$ cat src/rtl/ucode_loader.sv
// Packs a narrow configuration byte stream into full-width microcode words and writes them to ucode memory.
// Optional RISC opcode range check is enabled with `define UCODE_LOADER_OPCODE_CHECK_EN.
module ucode_loader #(
  parameter int INSTR_WIDTH = 26,
  parameter int DATA_WIDTH  = 8,
  parameter int ADDR_WIDTH  = 10
) (
  input  logic                   clk_i,
  input  logic                   rst_ni,
  input  logic                   start_i,
  input  logic                   abort_i,
  input  logic [ADDR_WIDTH-1:0]  start_addr_i,
  input  logic [ADDR_WIDTH:0]    num_instr_i,
  input  logic [DATA_WIDTH-1:0]  data_i,
  input  logic                   data_valid_i,
  output logic                   data_ready_o,
  output logic                   mem_we_o,
  output logic [ADDR_WIDTH-1:0]  mem_addr_o,
  output logic [INSTR_WIDTH-1:0] mem_wdata_o,
  output logic                   busy_o,
  output logic                   done_o,
  output logic                   error_o,
  output logic [ADDR_WIDTH:0]    instr_count_o
);

  localparam int NBEATS = (INSTR_WIDTH + DATA_WIDTH - 1) / DATA_WIDTH;
  localparam int BCNT_W = (NBEATS > 1) ? $clog2(NBEATS) : 1;
  localparam int CNT_W  = ADDR_WIDTH + 1;

  typedef enum logic [1:0] {
    IDLE,
    COLLECT,
    WRITE,
    DONE
  } state_e;

  state_e                 state_q, state_d;
  logic [INSTR_WIDTH-1:0] buf_q;
  logic [INSTR_WIDTH-1:0] last_wdata_q;
  logic [BCNT_W-1:0]      beat_q;
  logic [ADDR_WIDTH-1:0]  addr_q;
  logic [ADDR_WIDTH-1:0]  last_addr_q;
  logic [CNT_W-1:0]       remaining_q;
  logic [CNT_W-1:0]       count_q;
  logic                   last_beat;
  logic                   word_bad;

  assign last_beat = (beat_q == BCNT_W'(NBEATS - 1));

`ifdef UCODE_LOADER_OPCODE_CHECK_EN
  // RISC opcodes above SET_MAN_VALUE (17) are undefined; NISC words bypass the check.
  assign word_bad = !buf_q[INSTR_WIDTH-1] && (buf_q[INSTR_WIDTH-2 -: 5] > 5'd17);
`else
  assign word_bad = 1'b0;
`endif

  always_ff @(posedge clk_i or negedge rst_ni) begin
    if (!rst_ni) begin
      state_q <= IDLE;
    end else begin
      state_q <= state_d;
    end
  end

  always_comb begin
    state_d      = state_q;
    data_ready_o = 1'b0;
    busy_o       = 1'b0;
    done_o       = 1'b0;
    mem_we_o     = 1'b0;
    case (state_q)
      IDLE: begin
        if (start_i) begin
          state_d = (num_instr_i == '0) ? DONE : COLLECT;
        end
      end
      COLLECT: begin
        busy_o       = 1'b1;
        data_ready_o = 1'b1;
        if (abort_i) begin
          state_d = IDLE;
        end else if (data_valid_i && last_beat) begin
          state_d = WRITE;
        end
      end
      WRITE: begin
        busy_o = 1'b1;
        if (abort_i) begin
          state_d = IDLE;
        end else begin
          mem_we_o = !word_bad;
          state_d  = (remaining_q == CNT_W'(1)) ? DONE : COLLECT;
        end
      end
      DONE: begin
        done_o  = 1'b1;
        state_d = IDLE;
      end
      default: state_d = IDLE;
    endcase
  end

  // Beat packing, session bookkeeping and the last-written memory image.
  always_ff @(posedge clk_i or negedge rst_ni) begin
    if (!rst_ni) begin
      buf_q        <= '0;
      beat_q       <= '0;
      addr_q       <= '0;
      remaining_q  <= '0;
      count_q      <= '0;
      last_addr_q  <= '0;
      last_wdata_q <= '0;
    end else begin
      case (state_q)
        IDLE: begin
          if (start_i) begin
            addr_q      <= start_addr_i;
            remaining_q <= num_instr_i;
            count_q     <= '0;
            beat_q      <= '0;
          end
        end
        COLLECT: begin
          if (abort_i) begin
            beat_q <= '0;
          end else if (data_valid_i) begin
            // Bits of the final beat beyond INSTR_WIDTH have no slot and fall away here.
            for (int i = 0; i < INSTR_WIDTH; i++) begin
              if (beat_q == BCNT_W'(i / DATA_WIDTH)) begin
                buf_q[i] <= data_i[i % DATA_WIDTH];
              end
            end
            beat_q <= last_beat ? '0 : beat_q + 1'b1;
          end
        end
        WRITE: begin
          beat_q <= '0;
          if (!abort_i) begin
            remaining_q <= remaining_q - 1'b1;
            count_q     <= count_q + 1'b1;
            if (mem_we_o) begin
              addr_q       <= addr_q + 1'b1;
              last_addr_q  <= addr_q;
              last_wdata_q <= buf_q;
            end
          end
        end
        default: ;
      endcase
    end
  end

`ifdef UCODE_LOADER_OPCODE_CHECK_EN
  logic error_q;

  always_ff @(posedge clk_i or negedge rst_ni) begin
    if (!rst_ni) begin
      error_q <= 1'b0;
    end else if (state_q == IDLE && start_i) begin
      error_q <= 1'b0;
    end else if (state_q == WRITE && !abort_i && word_bad) begin
      error_q <= 1'b1;
    end
  end

  assign error_o = error_q;
`else
  assign error_o = 1'b0;
`endif

  // The memory bus shows the live word only during WRITE, otherwise the last committed one.
  assign mem_addr_o    = (state_q == WRITE) ? addr_q : last_addr_q;
  assign mem_wdata_o   = (state_q == WRITE) ? buf_q : last_wdata_q;
  assign instr_count_o = count_q;

endmodule

$ cat config.mk
export PLATFORM = ihp-sg13g2
export DESIGN_NAME = ucode_loader
export DESIGN_NICKNAME = d
export VERILOG_FILES = /design/src/rtl/ucode_loader.sv
export SDC_FILE = /design/constraint.sdc
export NUM_CORES = 1
export LEC_CHECK = 0
export ABC_AREA = 0
export CORE_MARGIN = 22
export CORE_UTILIZATION = 30
export CTS_CLUSTER_SIZE = 7
export DETAILED_ROUTE_END_ITERATION = 8
export DONT_BUFFER_PORTS = 1
export PLACE_DENSITY_LB_ADDON = 0.2
export SKIP_LAST_GASP = 1
export SLEW_MARGIN = 20
export SYNTH_ARGS = -nofsm -noshare
export SYNTH_HDL_FRONTEND = slang
export SYNTH_SLANG_ARGS = --single-unit
export TNS_END_PERCENT = 1
$ cat constraint.sdc
create_clock -name clk_i -period 1.2 [get_ports clk_i]
set_clock_uncertainty 0.1 [all_clocks]
set_input_delay 0.06 -clock clk_i [delete_from_list [all_inputs] [get_ports clk_i]]
set_output_delay 0.06 -clock clk_i [all_outputs]
set_load 0.02 [all_outputs]
Word-level counts from Yosys, hierarchy flattened. Cells that the tools add are included.

Add/subtract/negate cells: 4. Eq/ne operators: 12. Mux-type cells: 29. Bitwise gates (word level): 1. Reduce and logical (&&, ||, !) cells: 16.

Operator list (count): 2-to-1 mux 11 bit (4); one-hot mux 11 bit (2 select lines) (2); 2-to-1 mux 10 bit (4); 2-to-1 mux 26 bit (1); 2-to-1 mux 2 bit (10); one-hot mux 10 bit (2 select lines) (1); AND reduction 4 bit (5); adder 11 x 1 -> 11 bit (second input constant) (1); == test 11 x 1 -> 1 bit (second input constant) (1); zero test 11 bit (1); subtractor 11 x 1 -> 11 bit (second input constant) (1); adder 10 x 1 -> 10 bit (second input constant) (1); AND reduction 3 bit (3); == test 2 bit (second input constant) (4); one-hot mux 2 bit (4 select lines) (1); inequality test 2 bit (second input constant) (3); inequality test 3 bit (second input constant) (2); one-hot mux 2 bit (3 select lines) (1); 2-to-1 mux 1 bit (5); == test 2 x 1 -> 1 bit (second input constant) (2); zero test 2 bit (2); nonzero test 3 bit (1); adder 2 x 1 -> 2 bit (second input constant) (1); AND reduction 2 bit (1); 4 further kinds (4).

Register bits after elaboration: 98. Bits of input ports: 34. Output and inout bits: 52. Word-level logic and storage cells: 73.

Longest topological paths before layout. Gate-level depths: netlist (run 1).

Depth in word-level cells: 5. Mapped depth: 8. Gate-level depth less buffers: 4.

Least setup slack after synthesis (run 1). OpenSTA, ideal clock, no wires.

Path type: reg-to-reg. Start: register count_q[0], in the netlist instr_count_o[0]. End: register count_q[8], in the netlist instr_count_o[8]. Library setup time: 0.122 ns. Arrival time: 0.945 ns. Required time: 0.978 ns. Slack: 0.033 ns. Stages on the path, launching flop included: 8. Path buffers: 3. Period minus slack after synthesis: 1.167 ns. Cell sequence: dfrbpq_1 > buf_8 > and3_1 > buf_2 > and4_1 > buf_2 > o21ai_1 > mux2_1.

Word-level cells in the longest chain between the ends: 3.

Ends and longest elaborated chain: start, declared (RTL line 44) `logic [CNT_W-1:0] count_q;`; start signal, assigned (RTL line 140) `count_q <= count_q + 1'b1;`; adder 11 x 1 -> 11 bit (RTL line 140); 2-to-1 mux 11 bit (RTL line 138) `if (!abort_i) begin`; one-hot mux 11 bit (2 select lines) (RTL line 114) `case (state_q)`.

No other way between the ends. The select of a mux whose other input is x is not followed. A chain may end at the register's enable or synchronous reset.

Final worst setup path (run 1).
Start: register state_q[0]. End: output port mem_addr_o[4].

Word-level cells in the longest chain between the ends: 2.

Ends and longest elaborated chain: start, declared (RTL line 37) `state_e state_q, state_d;`; start signal, assigned (RTL line 61) `state_q <= state_d;`; == test 2 bit (RTL line 172) `assign mem_addr_o = (state_q == WRITE) ? addr_q : last_addr_q;`; 2-to-1 mux 10 bit (RTL line 172); end, declared (RTL line 18) `output logic [ADDR_WIDTH-1:0] mem_addr_o,`.

No other way between the ends.

==> flow_metrics.py, run 1 <==
metrics = {
    "outcome": {
        "status": "finished with violations",
        "violations": "max-fanout violations, negative setup slack",
    },
    "layout": {
        "num_antenna_cells": 0,
        "syn_to_final_growth_pct": 23.0,
        "final_util_pct": 37.2,
        "fill_cells": 1882,
        "final_nets": 611,
        "drive_above_1_share_pct": 14.9,
    },
    "critical_path": {
        "crit_path_top_delay_cell": "dfrbpq_2",
        "cp.arrival_ps": 1100,
        "cp-end-kind": "output pin",
        "path_max_fanout": 7,
        "start_kind": "register",
        "r2r_end": "last_addr_q[4]",
        "worstSetupPathType": "register to output pin",
        "path_common_cell": "buf_4",
        "slowest_delay_ps": 190,
        "r2r-start": "state_q[0]",
        "critPathRequiredTime_ps": 1040,
        "regToRegSetupSlack_ps": -20,
        "crit_buf_inv": 4,
        "reg2reg_depth": 7,
        "crit_family": "buffers and inverters",
        "worstPathCellList": "nand2b_1 -> buf_4 -> buf_16 -> buf_4 -> nand2_1 -> o21ai_1 -> buf_1",
    },
    "clock_network": {
        "cts.htree.levels": 4,
        "cts.sinks": 98,
        "clkTransAtPathRegs_ps": 30,
        "cts_tree": "built",
        "cts_root_buf": "buf_8",
        "clkLatencyLatePin_ps": 300,
        "cts_buffers": 17,
        "cts_buffer_depth": 2,
    },
    "global_routing": {
        "grt-ovfl-total": 0,
        "grt_pass1_vias": 3997,
        "grt_pass1_wl_um": 28800,
        "grt_max_degree": 99,
        "grt_usage_pct": 5.35,
        "grt_antenna_before_repair": 0,
    },
    "sta": {
        "min_period_ps": 1260,
        "finalSetupViolations": 40,
        "finalCritPeriodShare_pct": 105,
        "drv_fanout": 3,
        "fmax_mhz": 791,
        "postLayoutSetupSlackWorst_ps": -64.2,
        "worst_slew_pin_slew_ps": 332,
        "maxSlewHeadroom_pct": 86.7,
        "rsz0062_at_grt": "yes",
        "slew_viol_final": 0,
        "finalHoldViolCount": 0,
    },
    "drt": {
        "routed.top_layer": "Metal4",
        "wire_per_inst_um": 32.5,
        "first_pass_iters": 4,
        "vias_per_cell": 6.43,
        "drc_errors": 0,
        "antenna_left": 0,
        "routed_wirelength_um": 19200,
        "wl_metal3_um": 9060,
        "via_count": 3785,
        "wl_metal2_um": 9890,
        "dr.first_iter.drc_count": 158,
        "wl_metal4_um": 202,
    },
    "logic_synthesis": {
        "synth-seq-area-share_pct": 52.0,
        "synth_ff_type": "dfrbpq_1",
        "yosysWarnings": 1,
        "synthesis.nets": 502,
        "yosysTopAreaCell": "dfrbpq_1",
        "syn_inst": 468,
        "synth_area_mm2": 0.00922,
        "yosys_register_bits": 98,
        "synth_top_cell_area_share_pct": 52.0,
        "avgSynthCellArea_um2": 19.7,
        "synthDistinctLibCells": 31,
        "synthTopCellsByArea": "dfrbpq_1, mux2_1, o21ai_1, buf_8, a21oi_1",
    },
    "placed_design": {
        "portBuffers": 0,
        "hpwl_um": 13800,
        "place_congestion": 0.515,
    },
    "worst_hold_path": {
        "min-delay-start": "start_i",
        "worst_hold_path_type": "primary input to register",
        "min_to": "remaining_q[6]",
        "holdPathStages": 4,
    },
    "die": {
        "core-area_mm2": 0.0305,
        "ios": 86,
        "start_util_pct": 30.3,
        "dieArea_mm2": 0.0481,
        "nWellTaps": 0,
        "rows": 46,
        "die_w_um": 219,
        "die_h_um": 219,
    },
    "power": {
        "total_power_w": 0.0130,
        "pwr_density_cell_mw_per_mm2": 1150,
        "max-vdd-ir-drop_v": 0.0133,
        "p_leak_nw": 1280,
    },
    "run": {
        "maxCapViolations": 0,
    },
}
[metrics by stage]
stage               hold WS, ps  std cells  setup WS, ps  setup TNS, ps  instance area [µm²]
CTS                        -208        579          -132          -3510                11100
finish                     47.6        589         -64.2          -1120                11300
global placement           94.7        511          3.42              0                 9580
global route               77.5        589          -140          -7420                11300
detailed placement         92.7        511         -67.4           -822                 9580
floorplan                  57.0        468          33.3              0                 9220
[flip-flops by register name, summed over array words and instances (netlist names)]
name,flops
instr_count_o,11
beat_q,2
last_addr_q,10
last_wdata_q,26
addr_q,10
remaining_q,11
buf_q,26
state_q,2
[synth_stat cells (all sizes together) (7+ instances only)]
cell type	instances
nor3	11
buf	42
a21o	9
dfrbpq	98
o21ai	56
nor2	19
mux2	94
nand2b	9
nor4	9
nand4	9
nand3	17
inv	16
nand2	20
a22oi	15
a21oi	21
and2	7
[cell usage in the layout (no fill, tap or decap), types with 3 or more instances in the layout]
cell type / n
nor2_1: 18
buf_1: 56
buf_4: 12
buf_16: 21
inv_1: 30
a21o_1: 8
dfrbpq_1: 96
dlygate4sd3_1: 33
a22oi_1: 15
nor3_1: 9
and4_1: 4
mux2_2: 16
and2_1: 7
o21ai_1: 56
nand2b_1: 9
a21oi_1: 20
and3_1: 3
mux2_1: 78
nand4_1: 9
buf_2: 12
buf_8: 15
nand3_1: 17
nor4_1: 7
nand2_1: 19
[area by class of cell]
type	count	area (µm²)	area share [%]
clock buffers	17	749	6.61
clock inverters	14	76.2	0.672
inverters	16	87.1	0.768
multi-input cells	311	3830	33.8
flip-flops and latches	98	4800	42.4
tie cells	1	7.26	0.0640
repair buffers	132	1790	15.7
[how the worst max path moves through the flow]
stage / to / from / cells past startpoint
after floorplan: instr_count_o[8] / instr_count_o[0] / 7
after global placement: last_addr_q[3] / state_q[0] / 5
after detailed placement: instr_count_o[5] / state_q[0] / 6
after CTS: mem_addr_o[8] / state_q[0] / 7
after global routing: mem_addr_o[8] / state_q[1] / 6
final: mem_addr_o[4] / state_q[0] / 7
[logic make-up after synthesis]
family | after synthesis | share of synthesized area [%]
and+or+nand+nor | 116 | 12.1
AOI/OAI and AO/OA | 101 | 10.6
DFF | 98 | 52.0
muxes | 94 | 18.5
buffers and inverters | 58 | 6.69
other | 1 | 0.0787
[tightest hold or removal path, stage by stage]
cell	delay, ps
nand2b_1	40
a21o_1	140
buf_1	100
o21ai_1	60
[metal layers]
metal,vias up,GRT usage (%)
Metal5,-,0
Metal4,0,0
Metal3,38,8.89
Metal2,1764,13.0
Metal1,1983,-
[where the power goes]
| group | switching, W | internal (W) | total [W] |
|---|---|---|---|
| registers | 0.000487 | 0.00605 | 0.00654 |
| clock network | 0.00103 | 0.00203 | 0.00306 |
| logic | 0.00175 | 0.00170 | 0.00344 |
[what timing repair did]
action	CTS	global route
resized for setup	32	14
setup endpoints to repair	65	103
setup buffers	6	8
pin swaps	3	1
hold endpoints to repair	155	52
hold buffers	32	3
(Power assumes the default switching activity.)
==> inputs of run 2 (changes only) <==
- PLACE_DENSITY: default -> 0.53
- PLACE_DENSITY_LB_ADDON: 0.2 -> default
- RECOVER_POWER: default -> 25
==> run 2 against run 1 <==
  * The flow finishes with violations (negative hold slack, max-fanout violations, negative setup slack)
  * Sequential power about the same
  * Total power down 0.98%
  * Critical path type unchanged
  * Critical endpoint is now mem_wdata_o[19]
  * Highest routed layer unchanged
  * Setup slack got worse by 0.59 ps
  * Die area unchanged
  * Largest power group unchanged
  * Sequential share of layout area grew 0.91 points
  * Count of clock-buffer cells in the layout did not move
  * Via count down 2.6%
  * Non-clock buffer count shrank 18
  * Global-route usage is 0.095 points lower
  * Cell count shrank 3.1%
  * Core utilization is 0.78 points lower
  * First-iteration DRC count increased by 1.3%
==> flow_metrics.py, run 2 (synthesized netlist as in run 1, its figures left out) <==
metrics = {
    "die": {
        "die_h_um": 219,
        "start_util_pct": 30.3,
        "core-area_mm2": 0.0305,
        "rows": 46,
        "ios": 86,
        "die_w_um": 219,
        "nWellTaps": 0,
        "dieArea_mm2": 0.0481,
    },
    "sta": {
        "hold_ws_ps": -232,
        "finalHoldViolCount": 98,
        "drv_fanout": 1,
        "worst_slew_pin_slew_ps": 293,
        "postLayoutSetupSlackWorst_ps": -64.8,
        "min_period_ps": 1260,
        "finalSetupViolations": 64,
        "maxSlewHeadroom_pct": 88.3,
        "rsz0062_at_grt": "yes",
        "finalCritPeriodShare_pct": 105,
        "fmax_mhz": 791,
        "slew_viol_final": 0,
    },
    "drt": {
        "dr.first_iter.drc_count": 160,
        "drc_errors": 0,
        "wire_per_inst_um": 32.7,
        "via_count": 3685,
        "routed_wirelength_um": 18700,
        "vias_per_cell": 6.45,
        "antenna_left": 0,
        "first_pass_iters": 4,
    },
    "global_routing": {
        "grt_max_degree": 99,
        "grt-ovfl-total": 0,
        "grt_antenna_before_repair": 0,
        "grt_pass1_wl_um": 28300,
        "grt_pass1_vias": 3924,
        "grt_usage_pct": 5.26,
    },
    "critical_path": {
        "crit_buf_inv": 4,
        "path_max_fanout": 8,
        "cp-end-kind": "output pin",
        "start_kind": "register",
        "worstSetupPathType": "register to output pin",
        "path_common_cell": "buf_16",
        "slowest_delay_ps": 210,
        "critPathRequiredTime_ps": 1040,
        "crit_family": "buffers and inverters",
        "crit_path_top_delay_cell": "mux2_2",
        "regToRegSetupSlack_ps": -60,
        "worstPathCellList": "nand2b_1 -> buf_2 -> buf_8 -> buf_16 -> buf_16 -> mux2_2",
        "cp.arrival_ps": 1100,
    },
    "clock_network": {
        "cts_tree": "built",
        "cts.htree.levels": 4,
        "cts_hold_buf": 32,
        "cts_root_buf": "buf_8",
        "cts_buffer_depth": 2,
        "clkTransAtPathRegs_ps": 30,
        "clkLatencyLatePin_ps": 300,
        "cts.sinks": 98,
        "cts_buffers": 17,
    },
    "layout": {
        "syn_to_final_growth_pct": 20.4,
        "final_cell_mix": "dfrbpq_1, mux2_1, o21ai_1",
        "final_common_cell": "dfrbpq_1",
        "final_nets": 593,
        "fill_cells": 1903,
        "num_antenna_cells": 0,
        "reg_top3": "buf_q (26), last_wdata_q (26)",
        "drive_above_1_share_pct": 15.6,
        "seqCellArea_mm2": 0.00480,
        "multiInputGateArea_mm2": 0.00384,
    },
    "outcome": {
        "status": "finished with violations",
        "violations": "negative hold slack, max-fanout violations, negative setup slack",
    },
    "power": {
        "total_power_w": 0.0129,
        "max-vdd-ir-drop_v": 0.0237,
        "pwr_density_cell_mw_per_mm2": 1160,
        "p_leak_nw": 1290,
    },
    "placed_design": {
        "hpwl_um": 13700,
        "place_congestion": 0.514,
        "portBuffers": 0,
    },
    "run": {
        "maxCapViolations": 0,
    },
    "worst_hold_path": {
        "worst_hold_path_type": "primary input to async pin",
    },
}
## run 2: changes by cell type in the layout (fill, tap and decap cells not counted)
cell	delta
buf_1	-16
buf_2	+5
buf_8	-4
mux2_1	-2
mux2_2	+2
buf_16	-1
buf_4	-1
dlygate4sd3_1	-1
## run 2: layer usage
metal	vias up	routed length (µm)	share of wire, %	track usage, %
Metal1	1951	-	-	-
Metal5	-	0	0	0
Metal3	53	8920	48	8.96
Metal2	1681	9420	50	12.4
Metal4	0	316	1.7	0.0369
## run 2: final cells by class
type	instances	area share [%]
clock buffers	17	6.75
flip-flops and latches	98	43.3
repair buffers	114	13.9
tie cells	1	0.0653
inverters	16	0.784
clock inverters	14	0.686
multi-input cells	311	34.6
## run 2: stage by stage
stage	instance area, µm²	TNS [ps]	cells	utilization, %	setup slack [ps]
after detailed placement	9460	-17.1	499	31.1	-10.4
final	11100	-2160	571	36.5	-64.8
after global routing	11100	-8260	571	36.5	-137
after global placement	9460	0	499	31.1	12.2
after CTS	11100	-4140	569	36.4	-102
after floorplan	9220	0	468	-	33.3
## run 2: path summary, 6_finish.rpt
kind                                 startpoint           endpoint  cells past startpoint
worst max register to register       state_q[0]     last_addr_q[9]                      8
max in group asynchronous                rst_ni          buf_q[16]                      0
worst max-delay path                 state_q[0]    mem_wdata_o[19]                      6
worst min register to register  last_wdata_q[7]    last_wdata_q[7]                      1
min in group clk_i                      start_i   instr_count_o[4]                      4
worst min-delay path                     rst_ni  instr_count_o[10]                      0
## run 2: what timing repair did
action                                 in CTS  in global routing
resized for setup                          44                  5
pin swaps                                   3                  2
setup buffers                               7                  3
setup endpoints to repair                  50                 99
endpoints found under the hold margin     153                 98
## run 2: where the power goes
part / total [W] / internal (W) / switching (W)
logic: 0.00329 / 0.00162 / 0.00167
registers: 0.00656 / 0.00606 / 0.000503
clock network: 0.00307 / 0.00203 / 0.00104
total: 0.0129 / 0.00970 / 0.00321
==> inputs of run 3 (changes only) <==
- clock period: 1.2 -> 1.6 ns (I/O delays scaled with it)
==> run 3 against run 2 <==
  * The run ends with max-fanout violations unresolved
  * Hold slack better by 280 ps
  * Combinational power is 37% lower
  * Cell count shrank 6.5%
  * Critical path depth down 2
  * Non-clock buffer count is 37 lower
  * Register-to-register slack improved by 310 ps
  * Total power decreased by 28%
  * Via count decreased by 1.2%
  * Largest power group unchanged
==> flow_metrics.py, run 3 (synthesized netlist as in run 1, its figures left out) <==
metrics = {
    "critical_path": {
        "cp-end-kind": "output pin",
        "regToRegSetupSlack_ps": 250,
        "path_max_fanout": 8,
        "worstSetupPathType": "register to output pin",
        "r2r-start": "state_q[0]",
        "r2r_end": "instr_count_o[2]",
        "reg2reg_depth": 6,
        "cp.arrival_ps": 1330,
        "critPathRequiredTime_ps": 1420,
        "start_kind": "register",
    },
    "clock_network": {
        "clkLatencyLatePin_ps": 300,
        "cts_buffers": 17,
        "cts.sinks": 98,
        "cts.htree.levels": 4,
        "cts_root_buf": "buf_8",
        "clkTransAtPathRegs_ps": 30,
        "cts_tree": "built",
        "cts_buffer_depth": 2,
    },
    "die": {
        "ios": 86,
        "dieArea_mm2": 0.0481,
        "nWellTaps": 0,
        "rows": 46,
        "core-area_mm2": 0.0305,
        "die_w_um": 219,
        "start_util_pct": 30.3,
        "die_h_um": 219,
    },
    "sta": {
        "finalSetupViolations": 0,
        "worst_slew_pin_slew_ps": 840,
        "finalHoldViolCount": 0,
        "slew_viol_final": 0,
        "fmax_mhz": 663,
        "min_period_ps": 1510,
        "maxSlewHeadroom_pct": 66.5,
        "tns_ps": 0,
        "finalCritPeriodShare_pct": 94.3,
        "drv_fanout": 4,
        "rsz0062_at_grt": "yes",
    },
    "drt": {
        "via_count": 3639,
        "drc_errors": 0,
        "antenna_left": 0,
        "routed_wirelength_um": 18500,
        "vias_per_cell": 6.81,
        "wl_metal2_um": 9070,
        "wl_metal4_um": 238,
        "wl_metal3_um": 9170,
        "dr.first_iter.drc_count": 140,
        "wire_per_inst_um": 34.6,
        "first_pass_iters": 4,
    },
    "worst_hold_path": {
        "min-delay-start": "start_i",
        "holdPathStages": 3,
        "worst_hold_path_type": "primary input to register",
        "min_to": "remaining_q[5]",
    },
    "global_routing": {
        "grt-ovfl-total": 0,
        "grt_antenna_before_repair": 1,
        "grt_usage_pct": 5.16,
        "grt_pass1_vias": 3878,
        "grt_pass1_wl_um": 27600,
        "grt_max_degree": 99,
    },
    "power": {
        "max-vdd-ir-drop_v": 0.00546,
        "pwr_density_cell_mw_per_mm2": 896,
        "p_leak_nw": 1320,
        "total_power_w": 0.00935,
    },
    "layout": {
        "final_nets": 556,
        "final_common_cell": "dfrbpq_1",
        "reg_top3": "buf_q (26), last_wdata_q (26)",
        "final_cell_mix": "dfrbpq_1, mux2_1, o21ai_1",
        "fill_cells": 1907,
        "drive_above_1_share_pct": 7.30,
        "syn_to_final_growth_pct": 13.2,
        "num_antenna_cells": 0,
    },
    "placed_design": {
        "hpwl_um": 13000,
        "place_congestion": 0.525,
        "portBuffers": 0,
    },
    "outcome": {
        "status": "finished with violations",
        "violations": "max-fanout violations",
    },
    "run": {
        "maxCapViolations": 0,
    },
}
## run 3: cell count changes in the layout (fill, tap and decap cells not counted), moves of 5 or more
cell    change
mux2_1     +18
buf_4      -11
buf_2       -5
buf_1      -11
mux2_2     -18
buf_8       -9
## run 3: routing by layer
layer / GRT usage [%] / share of wire (%) / vias to the layer above
Metal1: - / - / 1868
Metal3: 9.11 / 50 / 41
Metal5: 0 / 0 / -
Metal4: 0 / 1.3 / 0
Metal2: 11.8 / 49 / 1730
## run 3: how the worst max path moves through the flow
stage,from,end,cells past startpoint
finish,state_q[0],mem_addr_o[5],4
global placement,state_q[1],instr_count_o[2],6
global route,state_q[1],mem_addr_o[6],4
detailed placement,state_q[1],instr_count_o[2],6
floorplan,instr_count_o[0],instr_count_o[8],7
CTS,state_q[0],mem_wdata_o[13],4
## run 3: timing repair
action                     4_1_cts  5_1_grt
gates resized for setup          1        3
hold buffers                    32        4
hold endpoints to repair       155       17
setup endpoints to repair       24       33
setup buffers                    0        0
pin swaps                        0        1
## run 3: metrics by stage
step                util, %  setup slack (ps)  hold WS, ps  std cells  instance area [µm²]
floorplan                 -               433         77.0        468                 9220
global placement       29.6               225          114        467                 9020
detailed placement     29.6               164          113        467                 9020
CTS                    34.1             -46.0         -187        530                10400
global route           34.3             -24.9         54.9        534                10400
finish                 34.3              91.4         44.7        534                10400
## run 3: area by class of cell
class                      instances  area, µm²  share of cell area [%]
tie                                1       7.26                  0.0695
clock buffer                      17        749                    7.18
clock inverter                    14       76.2                   0.730
sequential                        98       4800                    46.0
inverter                          16       87.1                   0.834
timing repair buffer              77        914                    8.76
multi-input combinational        311       3800                    36.4
## run 3: power breakdown
group,internal (W),switching (W)
registers,0.00454,0.000437
logic,0.000907,0.00115
clock network,0.00152,0.000791
## run 3: critical path, stage by stage, from the launching register on
cell and delay, ps:
dfrbpq_1 220, nand2b_2 150, buf_1 180, buf_1 210
mux2_1 270
